`config.mk`:
```
export PLATFORM = ihp-sg13g2
export DESIGN_NAME = fq_ingress
export DESIGN_NICKNAME = d
export VERILOG_FILES = /design/src/rtl/fq_ingress.sv
export SDC_FILE = /design/constraint.sdc
export NUM_CORES = 1
export LEC_CHECK = 0
export BUFFER_PORTS_ARGS = -buffer_cell sg13g2_buf_2
export CELL_PAD_IN_SITES_DETAIL_PLACEMENT = 1
export CELL_PAD_IN_SITES_GLOBAL_PLACEMENT = 1
export CORE_ASPECT_RATIO = 2
export CORE_UTILIZATION = 31
export DETAILED_ROUTE_END_ITERATION = 10
export GPL_TIMING_DRIVEN = 0
export PLACE_DENSITY_LB_ADDON = 0.1
export SLEW_MARGIN = 10
export SYNTH_ARGS = -nofsm -noshare
export SYNTH_HDL_FRONTEND = slang
export SYNTH_SLANG_ARGS = --single-unit
```
`constraint.sdc`:
```
create_clock -name clk -period 2.7 [get_ports clk]
set_clock_uncertainty 0.2 [all_clocks]
set_input_delay 0.135 -clock clk [delete_from_list [all_inputs] [get_ports clk]]
set_output_delay 0.135 -clock clk [all_outputs]
set_load 0.005 [all_outputs]
```
`src/rtl/fq_ingress.sv`:
```
// fq_ingress: packet-framing writer for the fair-queue scheduler's per-flow
// input FIFOs. Each packet is buffered whole so that its word count can be
// stamped into bits [7:0] of every record written out. Packets longer than
// MAX_PKT words are discarded in full.
//
// Compile-time option:
//   FQ_INGRESS_STATS_EN - when defined, drop_count counts dropped packets
//                         (saturating). When undefined, drop_count is 0 and
//                         no counter is built.
//
// Handshake: a word moves when in_valid && in_ready in the same cycle.
// in_valid must not depend on in_ready. fifo_wrreq is a single-cycle
// write strobe and is only raised when the matching fifo_full is low.
// The FSM state is the internal signal 'state' (type state_t).
module fq_ingress #(
    parameter int NUM_IN_LOG2 = 3,
    parameter int MAX_PKT     = 16
) (
    input  logic                   clk,
    input  logic                   rst,
    input  logic                   in_valid,
    output logic                   in_ready,
    input  logic [55:0]            in_data,
    input  logic [NUM_IN_LOG2-1:0] in_flow,
    input  logic                   in_last,
    output logic                   fifo_wrreq [1 << NUM_IN_LOG2],
    input  logic                   fifo_full  [1 << NUM_IN_LOG2],
    output logic [63:0]            fifo_wdata,
    output logic [15:0]            drop_count
);

    localparam int         N     = 1 << NUM_IN_LOG2;
    // Buffer index width; one bit minimum so MAX_PKT == 1 still works.
    localparam int         AW    = (MAX_PKT > 1) ? $clog2(MAX_PKT) : 1;
    localparam logic [7:0] MAX_W = 8'(MAX_PKT);

    typedef enum logic [1:0] {
        S_IDLE    = 2'd0,
        S_COLLECT = 2'd1,
        S_DROP    = 2'd2,
        S_DRAIN   = 2'd3
    } state_t;

    state_t                 state;
    logic [7:0]             wr_ptr;   // words held; doubles as the stamped count
    logic [7:0]             rd_ptr;
    logic [NUM_IN_LOG2-1:0] flow_q;
    logic [55:0]            pkt_buf [1 << AW];

    logic xfer;
    logic wr_fire;

    assign in_ready = !rst && (state != S_DRAIN);
    assign xfer     = in_valid && in_ready;
    assign wr_fire  = !rst && (state == S_DRAIN) && !fifo_full[flow_q];

    // Packet buffer storage; overflow words are simply not stored.
    always_ff @(posedge clk) begin
        if (xfer && state == S_IDLE) begin
            pkt_buf[0] <= in_data;
        end else if (xfer && state == S_COLLECT && wr_ptr < MAX_W) begin
            pkt_buf[wr_ptr[AW-1:0]] <= in_data;
        end
    end

    // Framing FSM: collect a packet, then drain it into the selected FIFO.
    always_ff @(posedge clk) begin
        if (rst) begin
            state  <= S_IDLE;
            wr_ptr <= 8'd0;
            rd_ptr <= 8'd0;
            flow_q <= '0;
        end else begin
            case (state)
                S_IDLE: begin
                    if (xfer) begin
                        flow_q <= in_flow;
                        wr_ptr <= 8'd1;
                        state  <= in_last ? S_DRAIN : S_COLLECT;
                    end
                end
                S_COLLECT: begin
                    if (xfer) begin
                        if (wr_ptr < MAX_W) begin
                            wr_ptr <= wr_ptr + 8'd1;
                            if (in_last) state <= S_DRAIN;
                        end else begin
                            // Overflow: this word and the rest are thrown away.
                            wr_ptr <= 8'd0;
                            state  <= in_last ? S_IDLE : S_DROP;
                        end
                    end
                end
                S_DROP: begin
                    if (xfer && in_last) state <= S_IDLE;
                end
                S_DRAIN: begin
                    if (wr_fire) begin
                        if (rd_ptr == wr_ptr - 8'd1) begin
                            rd_ptr <= 8'd0;
                            wr_ptr <= 8'd0;
                            state  <= S_IDLE;
                        end else begin
                            rd_ptr <= rd_ptr + 8'd1;
                        end
                    end
                end
                default: state <= S_IDLE;
            endcase
        end
    end

    // Write strobe to the latched flow only, data shared by all FIFOs.
    always_comb begin
        for (int i = 0; i < N; i++) fifo_wrreq[i] = 1'b0;
        fifo_wrreq[flow_q] = wr_fire;
        fifo_wdata         = {pkt_buf[rd_ptr[AW-1:0]], wr_ptr};
    end

`ifdef FQ_INGRESS_STATS_EN
    logic        drop_evt;
    logic [15:0] drop_q;

    // One event per dropped packet: either the overflowing word was last,
    // or the packet ends while discarding.
    assign drop_evt = xfer && in_last &&
                      ((state == S_COLLECT && wr_ptr == MAX_W) || state == S_DROP);

    // Saturating dropped-packet counter.
    always_ff @(posedge clk) begin
        if (rst) begin
            drop_q <= 16'd0;
        end else if (drop_evt && drop_q != 16'hFFFF) begin
            drop_q <= drop_q + 16'd1;
        end
    end

    assign drop_count = drop_q;
`else
    assign drop_count = 16'd0;
`endif

endmodule

```
==> results by group, run 1 <==
Routing
  • Wirelength, routed: 208000 um
  • Vias: 25100
  • Vias per cell: 6.14
  • Drt drc: 0
  • Initial DRT Pass Iterations: 5
  • Drt first-iter violations: 1306
  • Routed length per instance: 51.0 um
  • Antenna viol nets, final: 0

Floorplan
  • Core area: 248000 um^2
  • Die area: 288000 um^2
  • Row cnt: 186
  • I/O pins: 160
  • Tap Cells: 0
  • Die Wd: 388 um
  • Initial Utilization: 31.2%
  • Die H: 742 um

Global routing
  • First-pass GRT wire length: 281000 um
  • GRT Total Usage: 9.27%
  • Remaining global-route overflow: 0
  • Pin count of the biggest net entering global routing: 17
  • Antenna violations before repair: 13
  • Vias in the first global route: 27700

Finish
  • Final core utilization: 39.0%
  • Area grow syn2layout: 24.9%
  • Post-route cell area: 96700 um^2
  • Share of cells above drive strength 1: 13.7%
  • Final nets: 4139
  • Antenna Cells: 0

Yosys
  • Post-Syn Instances: 2576
  • Synth top area share: 58.1%
  • Register bit total from synthesis: 918
  • Count leader, synth: dfrbpq_1
  • Synth Cell Area: 77400 um^2
  • Leading area contributor after synthesis: dfrbpq_1
  • Synth warn: 1
  • Sequential area share after synthesis: 58.1%
  • Post-synth top flop: dfrbpq_1
  • Post-synth top cells: 918 x dfrbpq_1, 904 x mux2_1, 281 x mux4_1
  • Syn Area/Cell: 30.1 um^2
  • Yosys cell types: 40
  • Synth top area cells: dfrbpq_1 58%, mux2_1 21%, mux4_1 14%

Critical path
  • Critical path launch point type: input pin
  • Worst EP required: 2790 ps
  • Worst Path Arrival: 2620 ps
  • Worst Path Max Fanout: 8
  • FF-to-FF End: pkt_buf[9][42]$_DFFE_PP_
  • Worst Setup End Kind: flop
  • Reg2Reg Launch Point: wr_ptr[0]$_SDFFE_PP0P_
  • Worst reg2reg setup slack: 210 ps
  • Reg2Reg Depth: 11
  • Worst setup path class: input pin to flop

Clock tree
  • CTS tree: done
  • Clock Tree Buf Depth: 4
  • CTS Sinks: 918
  • Root buf cell: buf_16
  • Postcts setup bufs: 0
  • Clock slew at reported path FFs: 30 ps
  • Worst-skew pair later-pin latency: 420 ps
  • Num CTS Buffers: 164
  • H-Tree Depth: 5

Timing
  • Final hold viol count: 0
  • Setup violations, final: 0
  • RSZ-0062 raised after global routing: true
  • Max-fanout violation count: 1
  • Slew headroom: 76.7%
  • Setup ws final: 171 ps
  • Tcrit/Tclk final: 93.7%
  • Worst slew pin tran: 584 ps
  • FMAX: 0.395 GHz
  • Final Max Tran Viols: 0
  • Post-Route Setup TNS: 0 ps
  • Min Clock Period, post-route: 2530 ps

Placed design
  • HPWL Detailed: 159000 um
  • IO buf count: 82
  • Placer Congestion: 0.463
  • Pre-CTS setup slack: -347 ps
  • Placed cell area: 86500 um^2

Flow run
  • Max-cap violations: 0

Outcome
  • Status: complete, but fails checks
  • Violated checks: max-fanout violations

Hold path
  • Min-Delay Path Class: flop to flop
  • Worst hold start: pkt_buf[15][7]$_DFFE_PP_
  • Hold Path Depth: 1
  • Hold Path End: pkt_buf[15][7]$_DFFE_PP_

Power
  • P_leak: 9.91 uW
  • Pwr dens: 371 nW/um^2
  • VDD IR max: 4.96 mV
-- flip-flops by register name (all words and copies together) (netlist names), named ones only --
name,cells
pkt_buf,896
rd_ptr,8
wr_ptr,5
flow_q,3
state,2
-- worst max-delay path by stage --
stage                                      start  depth (start not counted)                         to
after floorplan           flow_q[1]$_SDFFE_PP0P_                         10     wr_ptr[3]$_SDFFE_PP0P_
final                                   in_valid                         12   pkt_buf[1][51]$_DFFE_PP_
after CTS                 wr_ptr[1]$_SDFFE_PP0P_                         12  pkt_buf[15][34]$_DFFE_PP_
after detailed placement                in_valid                         11   pkt_buf[1][52]$_DFFE_PP_
after global routing                        flop                          7             fifo_wdata[30]
after global placement                      flop                          6             fifo_wdata[30]
-- final cells by class --
class | instances | area (um^2)
fillers | 15500 | 151000
multi-input cells | 1323 | 28500
tie cells | 937 | 6800
clock inverters | 1 | 7.26
plain buffers | 327 | 4010
flip-flops and latches | 918 | 45000
inverters | 6 | 34.5
clock buffers | 177 | 8030
repair buffers | 391 | 4340
-- per-stage QoR --
stage                     std cells  hold WS [ps]  total power, uW
after floorplan                3511          95.6            21000
after global placement         3593           108            21600
after detailed placement       3811           109            21700
after CTS                      4074          1.62            36000
after global routing           4080          4.74            36800
final                          4080           114            35900
-- worst max-delay path: stages --
cell	delay [ps]
dlygate4sd3_1	400
buf_16	100
nor2b_2	170
nand2_2	160
nor3_2	250
nand2_2	140
nor2_2	220
buf_16	140
buf_2	300
buf_16	160
buf_2	220
mux2_1	210
-- per-layer routing --
metal	global-route usage [%]	vias up	wire, um
Metal5	0	-	7
Metal3	12.4	282	75700
Metal4	0.0425	2	3000
Metal2	25.8	12100	129000
Metal1	-	12700	-
-- cell usage in the layout, fill, tap and decap left out, types with 9 or more instances in the layout --
| cell | count |
|---|---|
| dfrbpq_1 | 918 |
| buf_16 | 194 |
| mux4_1 | 281 |
| buf_4 | 93 |
| o21ai_1 | 12 |
| buf_1 | 261 |
| mux2_1 | 904 |
| nor3_1 | 9 |
| nor2_1 | 16 |
| dlygate4sd3_1 | 91 |
| buf_8 | 36 |
| nand3_1 | 10 |
| tiehi | 918 |
| tielo | 19 |
| buf_2 | 220 |
| nand2_1 | 17 |
-- cells by family after synthesis --
family                 share of synthesized area (%)
multiplexers                                    35.0
AND/OR/NAND/NOR                                 1.27
AO/OA/AOI/OAI                                  0.328
buffers and inverters                           5.10
other                                         0.0188
XOR/XNOR                                       0.169
flip-flops                                      58.1
-- what timing repair did --
action	in CTS	in global routing
pin swaps	1	0
endpoints found under the setup margin	351	213
hold buffers	85	6
resized for setup	147	50
endpoints found under the hold margin	805	30
-- power breakdown --
part	internal, uW	total (uW)	switching, uW
Clock	9540	14300	4720
Combinational	1070	1900	821
Sequential	19400	19700	265
Total	30000	35900	5800
(Power assumes the default switching activity.)
==> run 2: changes to the inputs <==
--- a/config.mk
+++ b/config.mk
@@ -12,7 +12,7 @@
 export CORE_UTILIZATION = 31
 export DETAILED_ROUTE_END_ITERATION = 10
 export GPL_TIMING_DRIVEN = 0
-export PLACE_DENSITY_LB_ADDON = 0.1
+export PLACE_DENSITY = 0.5
 export SLEW_MARGIN = 10
 export SYNTH_ARGS = -nofsm -noshare
 export SYNTH_HDL_FRONTEND = slang
==> run 2 against run 1 <==
  * The flow still finishes with violations (max-fanout violations)
  * Worst setup slack got worse by 24 ps
  * Sequential share of layout area rose by 0.098 points
  * Utilization fell by 0.082 points
  * Combinational power about the same
  * Cell area decreased by 0.21%
  * Count of clock-buffer cells in the layout stayed put
  * Final cell count grew 0.12%
  * Critical path depth did not move
  * Sequential power barely moved
  * Largest cell class unchanged
  * Largest power group unchanged
==> results by group, run 2 (synthesized netlist as in run 1, its figures left out) <==
Clock tree
  • Root buf cell: buf_16
  • Num CTS Buffers: 164 (unchanged)
  • Clock slew at reported path FFs: 20 ps (about the same)
  • Clock Tree Buf Depth: 4 (unchanged)
  • CTS Sinks: 918 (unchanged)
  • Worst-skew pair later-pin latency: 410 ps (about the same)
  • H-Tree Depth: 5 (unchanged)
  • CTS tree: done

Finish
  • Finished Layout Cells: 4085 (+0.12%)
  • Commonest non-fill, non-tap cells in the layout: 918 x dfrbpq_1, 918 x tiehi, 904 x mux2_1
  • Max reg flops: 896 (unchanged)
  • Largest Register: pkt_buf
  • Final nets: 4143 (+0.097%)
  • Fillers: 15500 (+0.30%)
  • Share of cells above drive strength 1: 12.9% (-0.80 points)
  • Top Registers: pkt_buf: 896 flops, rd_ptr: 8 flops, wr_ptr: 5 flops
  • Area grow syn2layout: 24.6%

Power
  • Net Sw Frac: 16.2% (-0.026 points)
  • Sequential power share: 54.9% (about the same)
  • P_leak: 9.91 uW (about the same)
  • Pwr dens: 372 nW/um^2 (+0.18%)
  • VDD IR max: 10.9 mV (+120%)
  • Switching pwr: 5790 uW (-0.19%)
  • Power Internal: 30000 uW (about the same)
  • Fraction of power consumed by the clock network: 39.8% (about the same)
  • Comb pwr share: 5.3% (about the same)

Timing
  • RSZ-0062 raised after global routing: false
  • Final hold slack: 115 ps (+0.863 ps)
  • Slew headroom: 77.2% (+0.48 points)
  • Max-fanout violation count: 1 (unchanged)
  • Final Max Tran Viols: 0 (unchanged)
  • Tcrit/Tclk final: 94.6% (+0.89 points)
  • FMAX: 0.392 GHz (-0.94%)
  • Min Clock Period, post-route: 2550 ps (+24.0 ps)
  • Worst slew pin tran: 572 ps (-12.1 ps)
  • Setup violations, final: 0 (unchanged)
  • Final hold viol count: 0 (unchanged)

Critical path
  • Worst path slowest cell: dlygate4sd3_1
  • Worst setup path class: input pin to flop
  • Worst stage delay on the critical path: 400 ps (about the same)
  • Worst reg2reg setup slack: 170 ps (-40 ps)
  • Worst Setup End Kind: flop
  • Buf/Inv on CP: 6 (unchanged)
  • Reg2Reg Launch Point: wr_ptr[3]$_SDFFE_PP0P_
  • Worst Path Arrival: 2640 ps (+20 ps)
  • Cell chain of the critical path: dlygate4sd3_1 -> buf_16 -> nor2b_2 -> nand2_2 -> nor3_2 -> nand2_2 -> nor2_2 -> buf_16 -> buf_2 -> buf_16 -> buf_2 -> mux2_1
  • Top cell by count, worst path: buf_16
  • FF-to-FF End: pkt_buf[0][44]$_DFFE_PP_
  • Worst Path Max Fanout: 8 (unchanged)
  • Crit path max-delay family: buffers and inverters
  • Critical path launch point type: input pin
  • Worst EP required: 2790 ps (about the same)
  • Reg2Reg Depth: 11 (unchanged)

Routing
  • Antenna viol nets, final: 0 (unchanged)
  • Drt first-iter violations: 1250 (-4.3%)
  • Metal4 WL post-DR: 2120 um (-29%)
  • Vias: 25000 (-0.20%)
  • Drt drc: 0 (unchanged)
  • Wirelength, routed: 207000 um (-0.55%)
  • Routed length per instance: 50.7 um (-0.68%)
  • Wl on Metal2: 129000 um (-0.14%)
  • Vias per cell: 6.12 (-0.32%)
  • Metal3 WL post-DR: 75600 um (-0.15%)
  • Initial DRT Pass Iterations: 5 (unchanged)

Floorplan
  • Die area: 288000 um^2 (unchanged)
  • Row cnt: 186 (unchanged)
  • Initial Utilization: 31.2% (unchanged)
  • Die Wd: 388 um (unchanged)
  • Core area: 248000 um^2 (unchanged)
  • Die H: 742 um (unchanged)
  • Tap Cells: 0 (unchanged)
  • I/O pins: 160 (unchanged)

Hold path
  • Hold Path Depth: 1 (unchanged)
  • Hold Path End: pkt_buf[15][22]$_DFFE_PP_
  • Worst hold start: pkt_buf[15][22]$_DFFE_PP_
  • Min-Delay Path Class: flop to flop

Placed design
  • IO buf count: 82 (unchanged)
  • Placer Congestion: 0.492 (+6.3%)
  • HPWL Detailed: 160000 um (+0.52%)
  • Inst Count DP: 3811 (unchanged)

Global routing
  • Remaining global-route overflow: 0 (unchanged)
  • First-pass GRT wire length: 279000 um (-0.74%)
  • Pin count of the biggest net entering global routing: 17 (unchanged)
  • GRT Total Usage: 9.22% (-0.052 points)
  • Antenna violations before repair: 13 (unchanged)
  • Vias in the first global route: 27600 (-0.23%)

Outcome
  • Status: complete, but fails checks
  • Violated checks: max-fanout violations

Flow run
  • Max-cap violations: 0 (unchanged)
-- run 2: cell count changes in the layout (fill, tap and decap cells not counted), sizes merged --
cell         delta
antennanp       +1
buf             +1
dlygate4sd3     +3
-- run 2: worst register-to-register path, delay by kind of cell (launching register included) --
kind            cells  stage delay (ps)
simple gates        2              220
buf+inv             7             1500
mux                 1              210
flops               1              190
compound gates      1               80
-- run 2: through the flow --
stage	util [%]	setup TNS (ps)	setup WS [ps]	cell area, um^2	total power [uW]
detailed placement	34.9	-25660	-372	86500	21700
global placement	34.2	0	90.2	84900	21600
global route	38.9	0	1.45	96500	36800
CTS	38.8	0	8.83	96300	36000
floorplan	-	0	1090	84200	21000
finish	38.9	0	147	96500	35900
-- run 2: layout make-up --
class / count / area, um^2 / area share, %
Timing Repair Buffer: 395 / 4200 / 4.35
Tie cell: 937 / 6800 / 7.05
Clock buffer: 177 / 8030 / 8.32
Clock inverter: 1 / 7.26 / 0.00752
Buffer: 327 / 3940 / 4.09
Multi-Input combinational cell: 1323 / 28500 / 29.5
Inverter: 6 / 34.5 / 0.0357
Antenna cell: 1 / 5.44 / 0.00564
Sequential cell: 918 / 45000 / 46.6
-- run 2: worst max path at each step --
| stage | depth (start not counted) | slack, ps | endpoint | start |
|---|---|---|---|---|
| 2_1_floorplan | 10 | 1090 | wr_ptr[3]$_SDFFE_PP0P_ | flow_q[1]$_SDFFE_PP0P_ |
| 3_3_place_gp | 6 | 90 | fifo_wdata[43] | flop |
| 3_5_place_dp | 11 | -370 | pkt_buf[1][22]$_DFFE_PP_ | in_valid |
| 4_1_cts | 8 | 9 | fifo_wdata[47] | flop |
| 5_1_grt | 11 | 1 | pkt_buf[9][41]$_DFFE_PP_ | wr_ptr[1]$_SDFFE_PP0P_ |
| 6_report | 12 | 150 | pkt_buf[1][23]$_DFFE_PP_ | in_valid |
-- run 2: what timing repair did --
action	in CTS	in global routing
setup endpoints to repair	204	203
setup buffers	0	1
gates resized for setup	85	49
hold buffers	94	0
endpoints found under the hold margin	823	0
-- run 2: per-layer routing --
metal,global-route usage (%),share of wire [%],up-vias
Metal5,0,0.013,-
Metal4,0.0878,1.0,4
Metal3,12.3,37,227
Metal2,25.6,62,12100
Metal1,-,-,12700
-- run 2: power by group through the flow --
stage          sequential (uW)  combinational (uW)  clock, uW
2_1_floorplan            19700                1250          0
3_3_place_gp             19800                1750          0
3_5_place_dp             19800                1810          0
4_1_cts                  19700                1920      14400
5_1_grt                  19700                2090      14900
6_report                 19700                1890      14300
==> run 3: changes to the inputs <==
==> constraint.sdc (replaced) <==
create_clock -name clk -period 3.2 [get_ports clk]
set_clock_uncertainty 0.2 [all_clocks]
set_input_delay 0.16 -clock clk [delete_from_list [all_inputs] [get_ports clk]]
set_output_delay 0.16 -clock clk [all_outputs]
set_load 0.005 [all_outputs]
==> run 3 against run 2 <==
  * The flow still finishes with violations (max-fanout violations)
  * Combinational power down 16%
  * Via count shrank 0.14%
  * Register-to-register slack improved by 110 ps
  * Clock power is 16% lower
  * Hold slack barely moved
  * Routed wire length fell by 0.34%
  * Utilization is 0.15 points lower
  * Non-clock buffer count down 4
  * Critical path depth is the same
  * Cell area is 0.39% lower
  * Worst setup slack improved by 14 ps
==> results by group, run 3 (synthesized netlist as in run 1, its figures left out) <==
Finish
  • Commonest non-fill, non-tap cells in the layout: 918 x dfrbpq_1, 918 x tiehi, 904 x mux2_1
  • Share of cells above drive strength 1: 10.9% (-2.0 points)
  • Top Registers: pkt_buf: 896 flops, rd_ptr: 8 flops, wr_ptr: 5 flops
  • Post-route cell area: 96100 um^2 (-0.39%)
  • Max reg flops: 896 (unchanged)
  • Final nets: 4139 (-0.097%)
  • Largest Register: pkt_buf
  • Final core utilization: 38.7% (-0.15 points)
  • Area grow syn2layout: 24.1%

Routing
  • Wirelength, routed: 206000 um (-0.34%)
  • Antenna viol nets, final: 0 (unchanged)
  • Routed length per instance: 50.5 um (-0.26%)
  • Vias per cell: 6.12 (about the same)
  • Initial DRT Pass Iterations: 5 (unchanged)
  • Drt drc: 0 (unchanged)
  • Vias: 25000 (-0.14%)
  • Drt first-iter violations: 1156 (-7.5%)

Clock tree
  • Num CTS Buffers: 164 (unchanged)
  • CTS Sinks: 918 (unchanged)
  • CTS tree: done
  • H-Tree Depth: 5 (unchanged)
  • Root buf cell: buf_16
  • Clock slew at reported path FFs: 20 ps (about the same)
  • Worst-skew pair later-pin latency: 410 ps (about the same)
  • Clock Tree Buf Depth: 4 (unchanged)

Floorplan
  • Die area: 288000 um^2 (unchanged)
  • Row cnt: 186 (unchanged)
  • Tap Cells: 0 (unchanged)
  • Core area: 248000 um^2 (unchanged)
  • Initial Utilization: 31.2% (unchanged)
  • Die Wd: 388 um (unchanged)
  • Die H: 742 um (unchanged)
  • I/O pins: 160 (unchanged)

Hold path
  • Min-Delay Path Class: flop to flop

Placed design
  • IO buf count: 82 (unchanged)
  • Placed cell area: 86500 um^2 (unchanged)
  • Placer Congestion: 0.492 (unchanged)
  • HPWL Detailed: 160000 um (unchanged)

Critical path
  • Worst Path Arrival: 3130 ps (+490 ps)
  • Cell chain of the critical path: dlygate4sd3_1 -> buf_16 -> nor2b_2 -> nand2_2 -> nor3_2 -> nand2_2 -> nor2_2 -> buf_16 -> buf_1 -> buf_16 -> buf_1 -> mux2_1
  • Worst setup path class: input pin to flop
  • Buf/Inv on CP: 6 (unchanged)
  • Worst Setup End Kind: flop
  • Worst Path Max Fanout: 8 (unchanged)
  • Top cell by count, worst path: buf_16
  • Crit path max-delay family: buffers and inverters
  • Worst path slowest cell: buf_1
  • Worst EP required: 3290 ps (+500 ps)
  • Worst stage delay on the critical path: 560 ps (+160 ps)
  • Critical path launch point type: input pin

Global routing
  • First-pass GRT wire length: 278000 um (-0.23%)
  • GRT Total Usage: 9.20% (-0.020 points)
  • Antenna violations before repair: 17 (+4)
  • Remaining global-route overflow: 0 (unchanged)
  • Pin count of the biggest net entering global routing: 17 (unchanged)
  • Vias in the first global route: 27500 (-0.43%)

Power
  • Total power: 30200 uW (-16%)
  • P_leak: 9.92 uW (about the same)
  • Fraction of power consumed by the clock network: 39.8% (about the same)
  • Switching pwr: 4890 uW (-16%)
  • Pwr dens: 315 nW/um^2 (-15%)
  • Comb pwr share: 5.3% (about the same)
  • Sequential power share: 54.9% (about the same)
  • VDD IR max: 9.69 mV (-11%)
  • Power Internal: 25400 uW (-16%)
  • Net Sw Frac: 16.2% (about the same)

Timing
  • Tcrit/Tclk final: 95.0%
  • Setup violations, final: 0 (unchanged)
  • Final Max Tran Viols: 0 (unchanged)
  • Max-fanout violation count: 1 (unchanged)
  • Min Clock Period, post-route: 3040 ps
  • Worst slew pin tran: 757 ps (+185 ps)
  • RSZ-0062 raised after global routing: false
  • Final hold viol count: 0 (unchanged)
  • Slew headroom: 69.8% (-7.4 points)
  • FMAX: 0.329 GHz
  • Post-Route Setup TNS: 0 ps (unchanged)

Outcome
  • Violated checks: max-fanout violations
  • Status: complete, but fails checks

Flow run
  • Max-cap violations: 0 (unchanged)
run 3: power groups by stage:
stage                     Sequential (uW)  Clock, uW  Combinational [uW]
after CTS                           16600      12200                1620
final                               16600      12000                1590
after global placement              16700          0                1480
after floorplan                     16600          0                1060
after global routing                16700      12600                1760
after detailed placement            16700          0                1530
run 3: layout make-up:
type / count / area (um^2)
antenna: 2 / 10.9
buffer: 327 / 3910
clock buffer: 177 / 8030
clock inverter: 1 / 7.26
fill: 15500 / 152000
inverter: 6 / 34.5
multi-input combinational: 1323 / 28500
sequential: 918 / 45000
tie: 937 / 6800
timing repair buffer: 391 / 3850
run 3: path summary, 6_finish.rpt:
path | cells past startpoint | slack (ps) | end | from
min reg2reg | 1 | 110 | pkt_buf[15][22]$_DFFE_PP_ | pkt_buf[15][22]$_DFFE_PP_
min | 1 | 110 | pkt_buf[15][22]$_DFFE_PP_ | pkt_buf[15][22]$_DFFE_PP_
max reg2reg | 10 | 280 | pkt_buf[1][23]$_DFFE_PP_ | wr_ptr[4]$_SDFFE_PP0P_
max | 12 | 160 | pkt_buf[1][23]$_DFFE_PP_ | in_valid
run 3: repair_timing:
item	in CTS	in global routing
hold buffers	84	7
pin swaps	0	0
endpoints found under the setup margin	44	40
cloned	0	0
setup buffers	0	0
hold endpoints to repair	772	21
resized for setup	7	13
run 3: metal layers:
layer,track usage [%],share of wire [%],routed length (um),up-vias
Metal5,0,0.0068,14,-
Metal4,0.0878,1.2,2450,2
Metal1,-,-,-,12700
Metal3,12.3,36,75300,237
Metal2,25.5,62,129000,12000
run 3: stage by stage:
step,std cells,hold WS [ps],setup WS [ps]
after floorplan,3511,98.6,1590
after global placement,3593,108,565
after detailed placement,3811,109,103
after CTS,4073,1.41,15.6
after global routing,4080,29.3,6.35
final,4082,115,161
